## config.mk

```make
export PLATFORM = ihp-sg13g2
export DESIGN_NAME = uart_rx
export DESIGN_NICKNAME = d
export VERILOG_FILES = /design/src/rtl/uart_rx.sv
export SDC_FILE = /design/constraint.sdc
export NUM_CORES = 1
export LEC_CHECK = 0
export BUFFER_PORTS_ARGS = -buffer_cell sg13g2_buf_2
export CORE_MARGIN = 20
export CORE_UTILIZATION = 50
export CTS_CLUSTER_SIZE = 8
export DETAILED_ROUTE_END_ITERATION = 16
export MAX_ROUTING_LAYER = Metal4
export PLACE_DENSITY = 0.81
export SYNTH_ARGS = -nofsm -noshare
export SYNTH_HDL_FRONTEND = slang
export SYNTH_SLANG_ARGS = --single-unit
```

## constraint.sdc

```tcl
create_clock -name clock -period 1.7 [get_ports clock]
set_clock_uncertainty 0.1 [all_clocks]
set_input_delay 0.17 -clock clock [delete_from_list [all_inputs] [get_ports clock]]
set_output_delay 0.17 -clock clock [all_outputs]
set_load 0.05 [all_outputs]
```

## src/rtl/uart_rx.sv

```systemverilog
// uart_rx: 8N1 UART receiver for the host command path.
//
// Recovers one byte per frame from the asynchronous serial line and presents it
// with a one-cycle strobe. A stop bit received as 0 raises a one-cycle framing
// error instead. The receiver then waits for the line to return high, so a line
// held low cannot produce a string of frames.
//
// Parameters:
//   CLKS_PER_BIT  clock cycles per bit period (8..65535)
//
// Ports:
//   clock        system clock, rising edge
//   reset_n      asynchronous active-low reset
//   rx           serial line input, idle high
//   byte_out     last good byte, held until the next good byte
//   byte_ready   one-cycle pulse when byte_out is updated
//   frame_error  one-cycle pulse when the stop bit is received as 0
//   busy         high while a frame is in progress, through its strobe cycle
//
// Build option:
//   UART_RX_MAJORITY_EN  take a 2-of-3 vote at counts c-1, c and c+1 around each
//                        nominal sample point c. Every decision, and therefore
//                        every strobe, lands one cycle later than in the
//                        single-sample build.

module uart_rx #(
  parameter int unsigned CLKS_PER_BIT = 868
) (
  input  logic       clock,
  input  logic       reset_n,
  input  logic       rx,
  output logic [7:0] byte_out,
  output logic       byte_ready,
  output logic       frame_error,
  output logic       busy
);

  localparam int unsigned HalfBit = CLKS_PER_BIT / 2;
`ifdef UART_RX_MAJORITY_EN
  localparam int unsigned DecLag = 1;
`else
  localparam int unsigned DecLag = 0;
`endif
  // Counter value at which each decision is taken.
  localparam logic [15:0] StartDec   = 16'(HalfBit - 1 + DecLag);
  localparam logic [15:0] BitDec     = 16'(CLKS_PER_BIT - 1 + DecLag);
  // A late decision has already consumed one cycle of the next bit period.
  localparam logic [15:0] CntRestart = 16'(DecLag);

  typedef enum logic [2:0] {
    StIdle,
    StStart,
    StData,
    StStop,
    StBreak
  } state_e;

  logic [1:0]  r_sync;
  logic        w_rx_s;
  state_e      r_state, w_state_next;
  logic [15:0] r_cnt, w_cnt_next;
  logic [2:0]  r_idx, w_idx_next;
  logic [7:0]  r_shift, w_shift_next;
  logic [7:0]  r_byte, w_byte_next;
  logic        r_ready, w_ready_next;
  logic        r_ferr, w_ferr_next;
  logic [15:0] w_dec;
  logic        w_at_dec;
  logic        w_bit;

  // Two-flop synchronizer. It resets to the idle level so that reset release
  // cannot look like a start bit.
  always_ff @(posedge clock or negedge reset_n) begin
    if (!reset_n) begin
      r_sync <= 2'b11;
    end else begin
      r_sync <= {r_sync[0], rx};
    end
  end

  assign w_rx_s   = r_sync[1];
  assign w_dec    = (r_state == StStart) ? StartDec : BitDec;
  assign w_at_dec = (r_cnt == w_dec);

`ifdef UART_RX_MAJORITY_EN
  logic [1:0] r_samp;

  // Holds the two samples taken just before the decision count. The third
  // sample is the live rx_s value in the decision cycle.
  always_ff @(posedge clock or negedge reset_n) begin
    if (!reset_n) begin
      r_samp <= 2'b11;
    end else begin
      if (r_cnt == w_dec - 16'd2) r_samp[0] <= w_rx_s;
      if (r_cnt == w_dec - 16'd1) r_samp[1] <= w_rx_s;
    end
  end

  assign w_bit = (r_samp[0] & r_samp[1]) | (r_samp[0] & w_rx_s) | (r_samp[1] & w_rx_s);
`else
  assign w_bit = w_rx_s;
`endif

  always_ff @(posedge clock or negedge reset_n) begin
    if (!reset_n) begin
      r_state <= StIdle;
      r_cnt   <= '0;
      r_idx   <= '0;
      r_shift <= '0;
      r_byte  <= '0;
      r_ready <= 1'b0;
      r_ferr  <= 1'b0;
    end else begin
      r_state <= w_state_next;
      r_cnt   <= w_cnt_next;
      r_idx   <= w_idx_next;
      r_shift <= w_shift_next;
      r_byte  <= w_byte_next;
      r_ready <= w_ready_next;
      r_ferr  <= w_ferr_next;
    end
  end

  always_comb begin
    w_state_next = r_state;
    w_cnt_next   = r_cnt + 16'd1;
    w_idx_next   = r_idx;
    w_shift_next = r_shift;
    w_byte_next  = r_byte;
    w_ready_next = 1'b0;
    w_ferr_next  = 1'b0;

    unique case (r_state)
      StIdle: begin
        w_cnt_next = '0;
        if (!w_rx_s) begin
          w_state_next = StStart;
        end
      end

      StStart: begin
        if (w_at_dec) begin
          if (w_bit) begin
            // Too short to be a start bit.
            w_state_next = StIdle;
          end else begin
            w_state_next = StData;
            w_idx_next   = '0;
            w_cnt_next   = CntRestart;
          end
        end
      end

      StData: begin
        if (w_at_dec) begin
          w_shift_next[r_idx] = w_bit;
          w_cnt_next          = CntRestart;
          if (r_idx == 3'd7) begin
            w_state_next = StStop;
          end else begin
            w_idx_next = r_idx + 3'd1;
          end
        end
      end

      StStop: begin
        if (w_at_dec) begin
          // Leaving at mid-stop-bit lets an immediately following start bit
          // be caught.
          if (w_bit) begin
            w_byte_next  = r_shift;
            w_ready_next = 1'b1;
            w_state_next = StIdle;
          end else begin
            w_ferr_next  = 1'b1;
            w_state_next = StBreak;
          end
        end
      end

      StBreak: begin
        w_cnt_next = '0;
        if (w_rx_s) begin
          w_state_next = StIdle;
        end
      end

      default: begin
        w_state_next = StIdle;
        w_cnt_next   = '0;
      end
    endcase
  end

  assign byte_out    = r_byte;
  assign byte_ready  = r_ready;
  assign frame_error = r_ferr;
  // The strobe cycle is already in IDLE, but it still counts as busy.
  assign busy        = (r_state != StIdle) || r_ready;

endmodule
```

==> flow_metrics.py, run 1 <==
metrics = {
    "floorplanning": {
        "start_util_pct": 53.63,
        "die_height_um": 124.6,
        "rows": 21,
        "ios": 14,
        "coreArea_um2": 6668,
        "die-area_um2": 15520,
        "die_w_um": 124.6,
        "taps": 0,
    },
    "synthesis": {
        "ys_types": 27,
        "synth_top_area_share_pct": 57.54,
        "yosysWarningCount": 1,
        "seq_area_frac_synth_pct": 57.54,
        "synth.area.top_cells": "dfrbpq_1, mux2_1, nand4_1",
        "synth_ff_type": "dfrbpq_1",
        "synth_area_um2": 3576,
        "syn-num-nets": 185,
        "synth_cells": 182,
        "yosysTopAreaCell": "dfrbpq_1",
        "ys_seq_elements": 42,
        "synth_area_per_cell_um2": 19.65,
    },
    "sta": {
        "finalMaxSlewViolations": 0,
        "drv_fanout": 0,
        "tightest_slew_ns": 0.3996,
        "setup_viol": 0,
        "finalCriticalPeriod_ns": 1.598,
        "worst_slack_ns": 0.1019,
        "slew-limit-headroom_pct": 84.06,
        "grt_setup_unrepaired": "false",
        "fin_crit_sh_pct": 94.01,
        "hold_violations": 0,
        "finalSetupTns_ns": 0,
        "max_freq_mhz": 625.7,
    },
    "critical_path": {
        "cp-start-kind": "register",
        "critPathMaxFanout": 8,
        "rrSetupSlack_ns": 0.10,
        "worstPathArrival_ns": 1.58,
        "critPathBufInv": 2,
        "max_stage_delay_ns": 0.26,
        "crit_type": "reg2reg",
        "cp-end-kind": "register",
        "r2r-end": "r_state[0]",
        "crit_path_top_delay_cell": "dfrbpq_1",
        "r2r_start": "r_state[0]",
        "critical_path.most_common_cell": "or3_1",
        "critical_path.cell_chain": "inv_1 > nor3_2 > mux2_1 > or3_1 > buf_1 > or3_1 > a221oi_1",
        "reg2regPathDepth": 7,
        "crit_required_ns": 1.69,
        "cpLargestDelayFamily": "simple AND/OR/NAND/NOR gates",
    },
    "finish": {
        "final_common_cell": "dfrbpq_1",
        "final_cell_mix": "dfrbpq_1, nor2_1, mux2_1, buf_1, inv_1",
        "layout-drive-gt1-share_pct": 12.56,
        "fin_cells": 223,
        "syn2layout_area_growth_pct": 10.05,
        "nets": 222,
        "diodes": 0,
    },
    "place": {
        "placed_cells": 207,
        "hpwlAfterDp_mm": 3.831,
        "gp_congestion": 0.5980,
        "pre_cts_ws_ns": 0.1318,
        "io_buffers": 13,
    },
    "detailed_routing": {
        "first_iter_violations": 69,
        "vias_per_cell": 6.260,
        "route.vias.total": 1396,
        "wl_mm": 5.079,
        "wl_per_cell_um": 22.78,
        "ant_nets": 0,
        "drtPass1Iterations": 4,
        "drc": 0,
    },
    "power": {
        "p_per_area_nw_per_um2": 521.6,
        "leakagePower_nw": 188.2,
        "ir_worst_vdd_v": 0.002609,
    },
    "grt": {
        "grt_pass1_vias": 1457,
        "antenna_found_initial": 0,
        "grt_pass1_wl_mm": 8.366,
        "grt_overflow_total": 0,
        "gr-usage-all-layers_pct": 6.759,
        "grt_max_degree": 9,
    },
    "job": {
        "cap_violations": 0,
    },
    "status": {
        "run_status": "finished, final reports clean",
    },
    "worst_hold_path": {
        "min_path_type": "in2async",
    },
    "cts": {
        "cts-htree-levels": 3,
        "numCtsBuffers": 9,
        "tritoncts": "done",
        "clk_latency_ns": 0.23,
        "clkSlewWorstSetupHoldPaths_ns": 0.04,
        "post-cts-setup-buffer-count": 0,
        "clock_path_buffers": 2,
        "cts_sinks": 42,
        "clock-root-buffer": "buf_4",
    },
}
## cell usage after synthesis (2+ instances only)
library cell	instances
nor2b_1	2
nor3_2	3
xor2_1	7
nand4_1	13
or2_1	2
xnor2_1	8
buf_2	2
dfrbpq_1	42
mux2_1	17
nand3_1	8
or3_1	2
nor3_1	6
a22oi_1	3
inv_1	10
buf_1	2
o21ai_1	9
a21oi_1	6
or4_1	3
nand2_1	12
nor2_1	18
## through the flow
step	hold WS, ns	total power, mW	area [um^2]	util (%)
CTS	0.02770	2.061	3935	59.02
finish	0.03383	2.053	3935	59.02
global route	0.01300	2.127	3935	59.02
floorplan	0.08358	1.593	3576	-
global placement	0.08670	1.636	3756	56.33
detailed placement	0.08894	1.643	3756	56.33
## repair_timing
action	in CTS	in global routing
gates resized for setup	0	0
endpoints found under the setup margin	0	0
hold buffers	1	0
hold endpoints to repair	1	0
## how the worst max path moves through the flow
| stage | from | to | slack, ns | depth (start not counted) |
|---|---|---|---|---|
| finish | r_state[0] | r_state[0] | 0.10 | 7 |
| global route | r_state[0] | r_state[0] | 0.02 | 7 |
| CTS | r_state[0] | r_state[0] | 0.11 | 7 |
| detailed placement | r_state[0] | r_state[0] | 0.13 | 7 |
| global placement | r_state[0] | r_state[0] | 0.21 | 7 |
| floorplan | r_state[0] | r_shift[7] | 0.25 | 7 |
## cells by family (layout without fill, tap and decap cells)
| kind of cell | count (synthesis) | after routing | share of synthesized area [%] |
|---|---|---|---|
| AO/OA/AOI/OAI | 20 | 20 | 5.527 |
| XOR/XNOR | 15 | 15 | 6.088 |
| buffers and inverters | 17 | 58 | 3.704 |
| flip-flops | 42 | 42 | 57.54 |
| multiplexers | 17 | 17 | 8.625 |
| AND/OR/NAND/NOR | 71 | 71 | 18.52 |
## worst reg2reg max path, stage by stage, from the launching register on
cell and delay [ns]:
dfrbpq_1 0.26, inv_1 0.11, nor3_2 0.10, mux2_1 0.20, or3_1 0.23, buf_1 0.16, or3_1 0.17, a221oi_1 0.12
## report_power, final
group,total [mW],internal (mW),switching (mW)
Sequential,1.50,1.44,0.0596
Clock,0.424,0.205,0.219
Combinational,0.132,0.0648,0.0676
Total,2.05,1.71,0.346
## routing by layer
metal	share of wire [%]	up-vias	global-route usage [%]	wire (um)
Metal4	1.2	0	0	61
Metal3	46	15	8.081	2318
Metal2	53	627	11.77	2698
Metal1	-	754	-	-
Metal5	0	-	-	0
## sequential cells by signal, summed over array words and instances (netlist names)
| signal | flops |
|---|---|
| byte_ready | 1 |
| r_shift | 8 |
| r_cnt | 16 |
| r_idx | 3 |
| r_sync | 2 |
| byte_out | 8 |
| r_state | 3 |
| frame_error | 1 |
## final cells by class
type	count	area (um^2)
Clock buffer	9	130.6
Clock inverter	6	32.66
Fill cell	358	2732
Inverter	11	61.69
Multi-Input combinational cell	123	1386
Sequential cell	42	2058
Timing Repair Buffer	32	266.7
Power figures use the tool's default switching activity.
==> run 2, diff against run 1 <==
--- a/config.mk
+++ b/config.mk
@@ -6,6 +6,7 @@
 export NUM_CORES = 1
 export LEC_CHECK = 0
 export BUFFER_PORTS_ARGS = -buffer_cell sg13g2_buf_2
+export CORE_ASPECT_RATIO = 0.9
 export CORE_MARGIN = 20
 export CORE_UTILIZATION = 50
 export CTS_CLUSTER_SIZE = 8
==> run 2 against run 1 <==
Power increased by 0.34%. Combinational power up 3%. Register-to-register slack barely moved. Setup slack better by 0.0045 ns. Count of clock-buffer cells in the layout is the same. Via count rose by 0.36%. Sequential share of layout area grew 0.12 points. Non-clock buffer count is 1 lower. Final area decreased by 0.23%. Largest cell class unchanged.
==> flow_metrics.py, run 2 (synthesis gave the netlist of run 1 again) <==
metrics = {
    "place": {
        "hpwlAfterDp_mm": 3.820,
        "io_buffers": 13,
        "placed_cells": 206,
        "gp_congestion": 0.5805,
        "pre_cts_ws_ns": 0.1521,
    },
    "grt": {
        "grt_pass1_wl_mm": 8.409,
        "grt_max_degree": 9,
        "gr-usage-all-layers_pct": 6.757,
        "antenna_found_initial": 0,
        "grt_pass1_vias": 1447,
        "grt_overflow_total": 0,
    },
    "sta": {
        "finalCriticalPeriod_ns": 1.594,
        "worst_slack_ns": 0.1064,
        "tightest_slew_ns": 0.4144,
        "grt_setup_unrepaired": "false",
        "setup_viol": 0,
        "drv_fanout": 0,
        "hold_violations": 0,
        "max_freq_mhz": 627.5,
        "fin_crit_sh_pct": 93.74,
        "finalMaxSlewViolations": 0,
        "slew-limit-headroom_pct": 83.47,
        "finalSetupTns_ns": 0,
    },
    "floorplanning": {
        "die_w_um": 129.1,
        "coreArea_um2": 6713,
        "die_height_um": 120.2,
        "start_util_pct": 53.27,
        "rows": 20,
        "taps": 0,
        "ios": 14,
        "die-area_um2": 15530,
    },
    "detailed_routing": {
        "route.vias.total": 1401,
        "ant_nets": 0,
        "drc": 0,
        "wl_per_cell_um": 22.63,
        "wl_mm": 5.024,
        "first_iter_violations": 52,
        "vias_per_cell": 6.311,
        "drtPass1Iterations": 4,
    },
    "cts": {
        "clk_latency_ns": 0.23,
        "post-cts-setup-buffer-count": 0,
        "ctsHoldBuffers": 1,
        "cts_sinks": 42,
        "ctsResizeCount": 0,
        "clock-root-buffer": "buf_4",
        "numCtsBuffers": 9,
        "tritoncts": "done",
        "clock_path_buffers": 2,
        "clkSlewWorstSetupHoldPaths_ns": 0.05,
        "cts-htree-levels": 3,
    },
    "critical_path": {
        "cp-start-kind": "register",
        "crit_start": "r_state[0]",
        "cp-end-kind": "register",
        "reg2regPathDepth": 8,
        "max_stage_delay_ns": 0.27,
        "rrSetupSlack_ns": 0.11,
        "critPathMaxFanout": 8,
        "r2r-end": "r_state[1]",
        "critical_path.cell_chain": "inv_1 > nor3_2 > mux2_1 > nor3_2 > buf_1 > buf_1 > nand4_1 > a21oi_1",
        "worstPathArrival_ns": 1.60,
        "r2r_start": "r_state[0]",
        "crit_type": "reg2reg",
        "crit_required_ns": 1.70,
        "crit_path_end": "r_state[1]",
        "crit_path_top_delay_cell": "dfrbpq_1",
    },
    "finish": {
        "fillers": 333,
        "nets": 221,
        "multiInputGateArea_um2": 1386,
        "diodes": 0,
        "fin_cells": 222,
        "final_common_cell": "dfrbpq_1",
        "largest_register_ff_count": 16,
        "layout-drive-gt1-share_pct": 12.16,
        "syn2layout_area_growth_pct": 9.792,
        "final_cell_mix": "dfrbpq_1, nor2_1, mux2_1, buf_1, inv_1",
        "largest-register": "r_cnt",
        "seq_area_um2": 2058,
    },
    "status": {
        "run_status": "finished, final reports clean",
    },
    "worst_hold_path": {
        "min_path_type": "in2async",
    },
    "power": {
        "leakagePower_nw": 196.3,
        "p_per_area_nw_per_um2": 524.6,
        "total_power_mw": 2.060,
        "ir_worst_vdd_v": 0.007678,
    },
    "job": {
        "cap_violations": 0,
    },
}
==> run 2: layout make-up <==
cell class              count  area share, %
flip-flops and latches     42          52.40
multi-input cells         123          35.30
repair buffers             31          6.562
clock buffers               9          3.327
inverters                  11          1.571
clock inverters             6         0.8318
==> run 2: worst max-delay path, delay by kind of cell, from the launching register on <==
kind / cells / cell delay (ns)
simple gates: 3 / 0.36
mux: 1 / 0.20
flops: 1 / 0.27
buf+inv: 3 / 0.46
compound gates: 1 / 0.08
==> run 2: how the worst min path moves through the flow <==
| stage | startpoint | endpoint | slack [ns] |
|---|---|---|---|
| 2_1_floorplan | r_sync[0] | r_sync[1] | 0.08 |
| 3_3_place_gp | r_sync[0] | r_sync[1] | 0.09 |
| 3_5_place_dp | r_sync[0] | r_sync[1] | 0.08 |
| 4_1_cts | reset_n | r_idx[1] | 0.07 |
| 5_1_grt | reset_n | r_idx[1] | 0.06 |
| 6_report | reset_n | r_idx[1] | 0.07 |
==> run 2: stage by stage <==
stage / cell area (um^2) / hold slack, ns / utilization, %
floorplan: 3576 / 0.08358 / -
global placement: 3747 / 0.08553 / 55.81
detailed placement: 3747 / 0.08422 / 55.81
CTS: 3926 / 0.07167 / 58.49
global route: 3926 / 0.05921 / 58.49
finish: 3926 / 0.07101 / 58.49
==> run 2: report_power, final <==
group | total [mW] | internal (mW) | switching (mW)
registers | 1.49 | 1.44 | 0.0577
clock network | 0.429 | 0.205 | 0.224
logic | 0.136 | 0.0642 | 0.0719
total | 2.06 | 1.71 | 0.354
==> run 2: per-layer routing <==
| layer | wire, um | track usage, % | vias up |
|---|---|---|---|
| Metal5 | 0 | - | - |
| Metal4 | 67 | 0 | 0 |
| Metal3 | 2321 | 7.669 | 20 |
| Metal2 | 2636 | 12.33 | 635 |
| Metal1 | - | - | 746 |
==> run 3, diff against run 2 <==
--- a/config.mk
+++ b/config.mk
@@ -9,6 +9,7 @@
 export CORE_ASPECT_RATIO = 0.9
 export CORE_MARGIN = 20
 export CORE_UTILIZATION = 50
+export CTS_BUF_LIST = sg13g2_buf_8
 export CTS_CLUSTER_SIZE = 8
 export DETAILED_ROUTE_END_ITERATION = 16
 export MAX_ROUTING_LAYER = Metal4
==> run 3 against run 2 <==
Power rose by 11%. Setup slack gained 0.011 ns. Sequential power barely moved. Utilization rose by 0.97 points. Flip-flop and latch count stayed put. Hold slack worse by 0.059 ns. Fmax is 0.69% higher. Combinational power about the same. Critical path depth stayed put. Non-clock buffer count down 1. Largest power group unchanged. Highest routed layer unchanged.
==> flow_metrics.py, run 3 (synthesis gave the netlist of run 1 again) <==
metrics = {
    "detailed_routing": {
        "drc": 0,
        "wl_mm": 4.989,
        "first_iter_violations": 56,
        "vias_per_cell": 6.348,
        "wl_per_cell_um": 22.57,
        "route.vias.total": 1403,
        "drtPass1Iterations": 4,
        "ant_nets": 0,
    },
    "grt": {
        "grt_pass1_wl_mm": 8.395,
        "grt_max_degree": 9,
        "gr-usage-all-layers_pct": 6.738,
        "grt_pass1_vias": 1460,
        "grt_overflow_total": 0,
        "antenna_found_initial": 0,
    },
    "sta": {
        "finalSetupTns_ns": 0,
        "finalMaxSlewViolations": 0,
        "slew-limit-headroom_pct": 83.89,
        "grt_setup_unrepaired": "false",
        "fin_crit_sh_pct": 93.10,
        "max_freq_mhz": 631.8,
        "tightest_slew_ns": 0.4040,
        "hold_violations": 0,
        "finalCriticalPeriod_ns": 1.583,
        "drv_fanout": 0,
        "setup_viol": 0,
    },
    "critical_path": {
        "crit_path_top_delay_cell": "dfrbpq_1",
        "critPathMaxFanout": 8,
        "worstPathArrival_ns": 1.52,
        "cp-start-kind": "register",
        "critical_path.cell_chain": "inv_1 > nor3_2 > mux2_1 > nor3_2 > buf_1 > buf_1 > nand4_1 > a21oi_1",
        "crit_required_ns": 1.64,
        "cp-end-kind": "register",
        "crit_type": "reg2reg",
        "max_stage_delay_ns": 0.26,
    },
    "power": {
        "ir_worst_vdd_v": 0.007657,
        "p_per_area_nw_per_um2": 571.8,
        "leakagePower_nw": 195.2,
    },
    "place": {
        "io_buffers": 13,
        "gp_congestion": 0.5805,
        "placed_cells": 206,
        "hpwlAfterDp_mm": 3.820,
    },
    "finish": {
        "syn2layout_area_growth_pct": 11.62,
        "nets": 220,
        "largest-register": "r_cnt",
        "fin_cells": 221,
        "largest_register_ff_count": 16,
        "diodes": 0,
        "final_cell_mix": "dfrbpq_1, nor2_1, mux2_1, buf_1, inv_1",
        "layout-drive-gt1-share_pct": 12.22,
        "final_common_cell": "dfrbpq_1",
    },
    "cts": {
        "numCtsBuffers": 9,
        "clk_latency_ns": 0.17,
        "clock_path_buffers": 2,
        "clkSlewWorstSetupHoldPaths_ns": 0.03,
        "ctsHoldBuffers": 0,
        "post-cts-setup-buffer-count": 0,
        "cts-htree-levels": 3,
        "tritoncts": "done",
        "ctsResizeCount": 0,
        "clock-root-buffer": "buf_8",
        "cts_sinks": 42,
    },
    "floorplanning": {
        "die_w_um": 129.1,
        "die_height_um": 120.2,
        "start_util_pct": 53.27,
        "rows": 20,
        "ios": 14,
        "die-area_um2": 15530,
        "taps": 0,
        "coreArea_um2": 6713,
    },
    "status": {
        "run_status": "finished, final reports clean",
    },
    "job": {
        "cap_violations": 0,
    },
    "worst_hold_path": {
        "min_path_type": "in2reg",
    },
}
-- run 3: layout make-up --
cell class	count	area (um^2)
flip-flops and latches	42	2058
clock buffers	9	212.3
inverters	11	61.69
multi-input cells	123	1386
fillers	327	2722
repair buffers	30	241.3
clock inverters	6	32.66
-- run 3: worst max-delay path, delay by kind of cell, from the launching register on --
kind / cells / cell delay (ns)
AND/OR/NAND/NOR: 3 / 0.36
flip-flops: 1 / 0.26
buffers and inverters: 3 / 0.46
multiplexers: 1 / 0.20
AO/OA/AOI/OAI: 1 / 0.08
-- run 3: path summary, 6_finish.rpt --
| kind | to | from | slack, ns | depth (start not counted) |
|---|---|---|---|---|
| min in group asynchronous | r_idx[1] | reset_n | 0.13 | 1 |
| worst min register to register | r_sync[1] | r_sync[0] | 0.09 | 0 |
| worst min-delay path | r_sync[0] | rx | 0.01 | 2 |
| worst max-delay path | r_state[1] | r_state[0] | 0.12 | 8 |
| worst max register to register | r_state[1] | r_state[0] | 0.12 | 8 |
| max in group asynchronous | r_state[2] | reset_n | 1.07 | 2 |
-- run 3: where the power goes --
| group | internal (mW) | switching [mW] |
|---|---|---|
| sequential | 1.44 | 0.0575 |
| combinational | 0.0630 | 0.0718 |
| clock | 0.399 | 0.249 |
| total | 1.90 | 0.378 |
-- run 3: metal layers --
layer	vias up	track usage (%)	part of all wire [%]	wire length [um]
Metal5	-	-	0	0
Metal4	0	0	2.5	125
Metal3	26	8.069	45	2260
Metal2	628	11.75	52	2604
Metal1	749	-	-	-
-- run 3: per-stage QoR --
stage	power [mW]	hold WS (ns)	util (%)	setup WS [ns]	instance area, um^2
floorplan	1.593	0.08358	-	0.2535	3576
global placement	1.636	0.08553	55.81	0.2048	3747
detailed placement	1.646	0.08422	55.81	0.1521	3747
CTS	2.299	0.003634	59.46	0.1388	3992
global route	2.357	0.009147	59.46	0.01323	3992
finish	2.283	0.01191	59.46	0.1173	3992
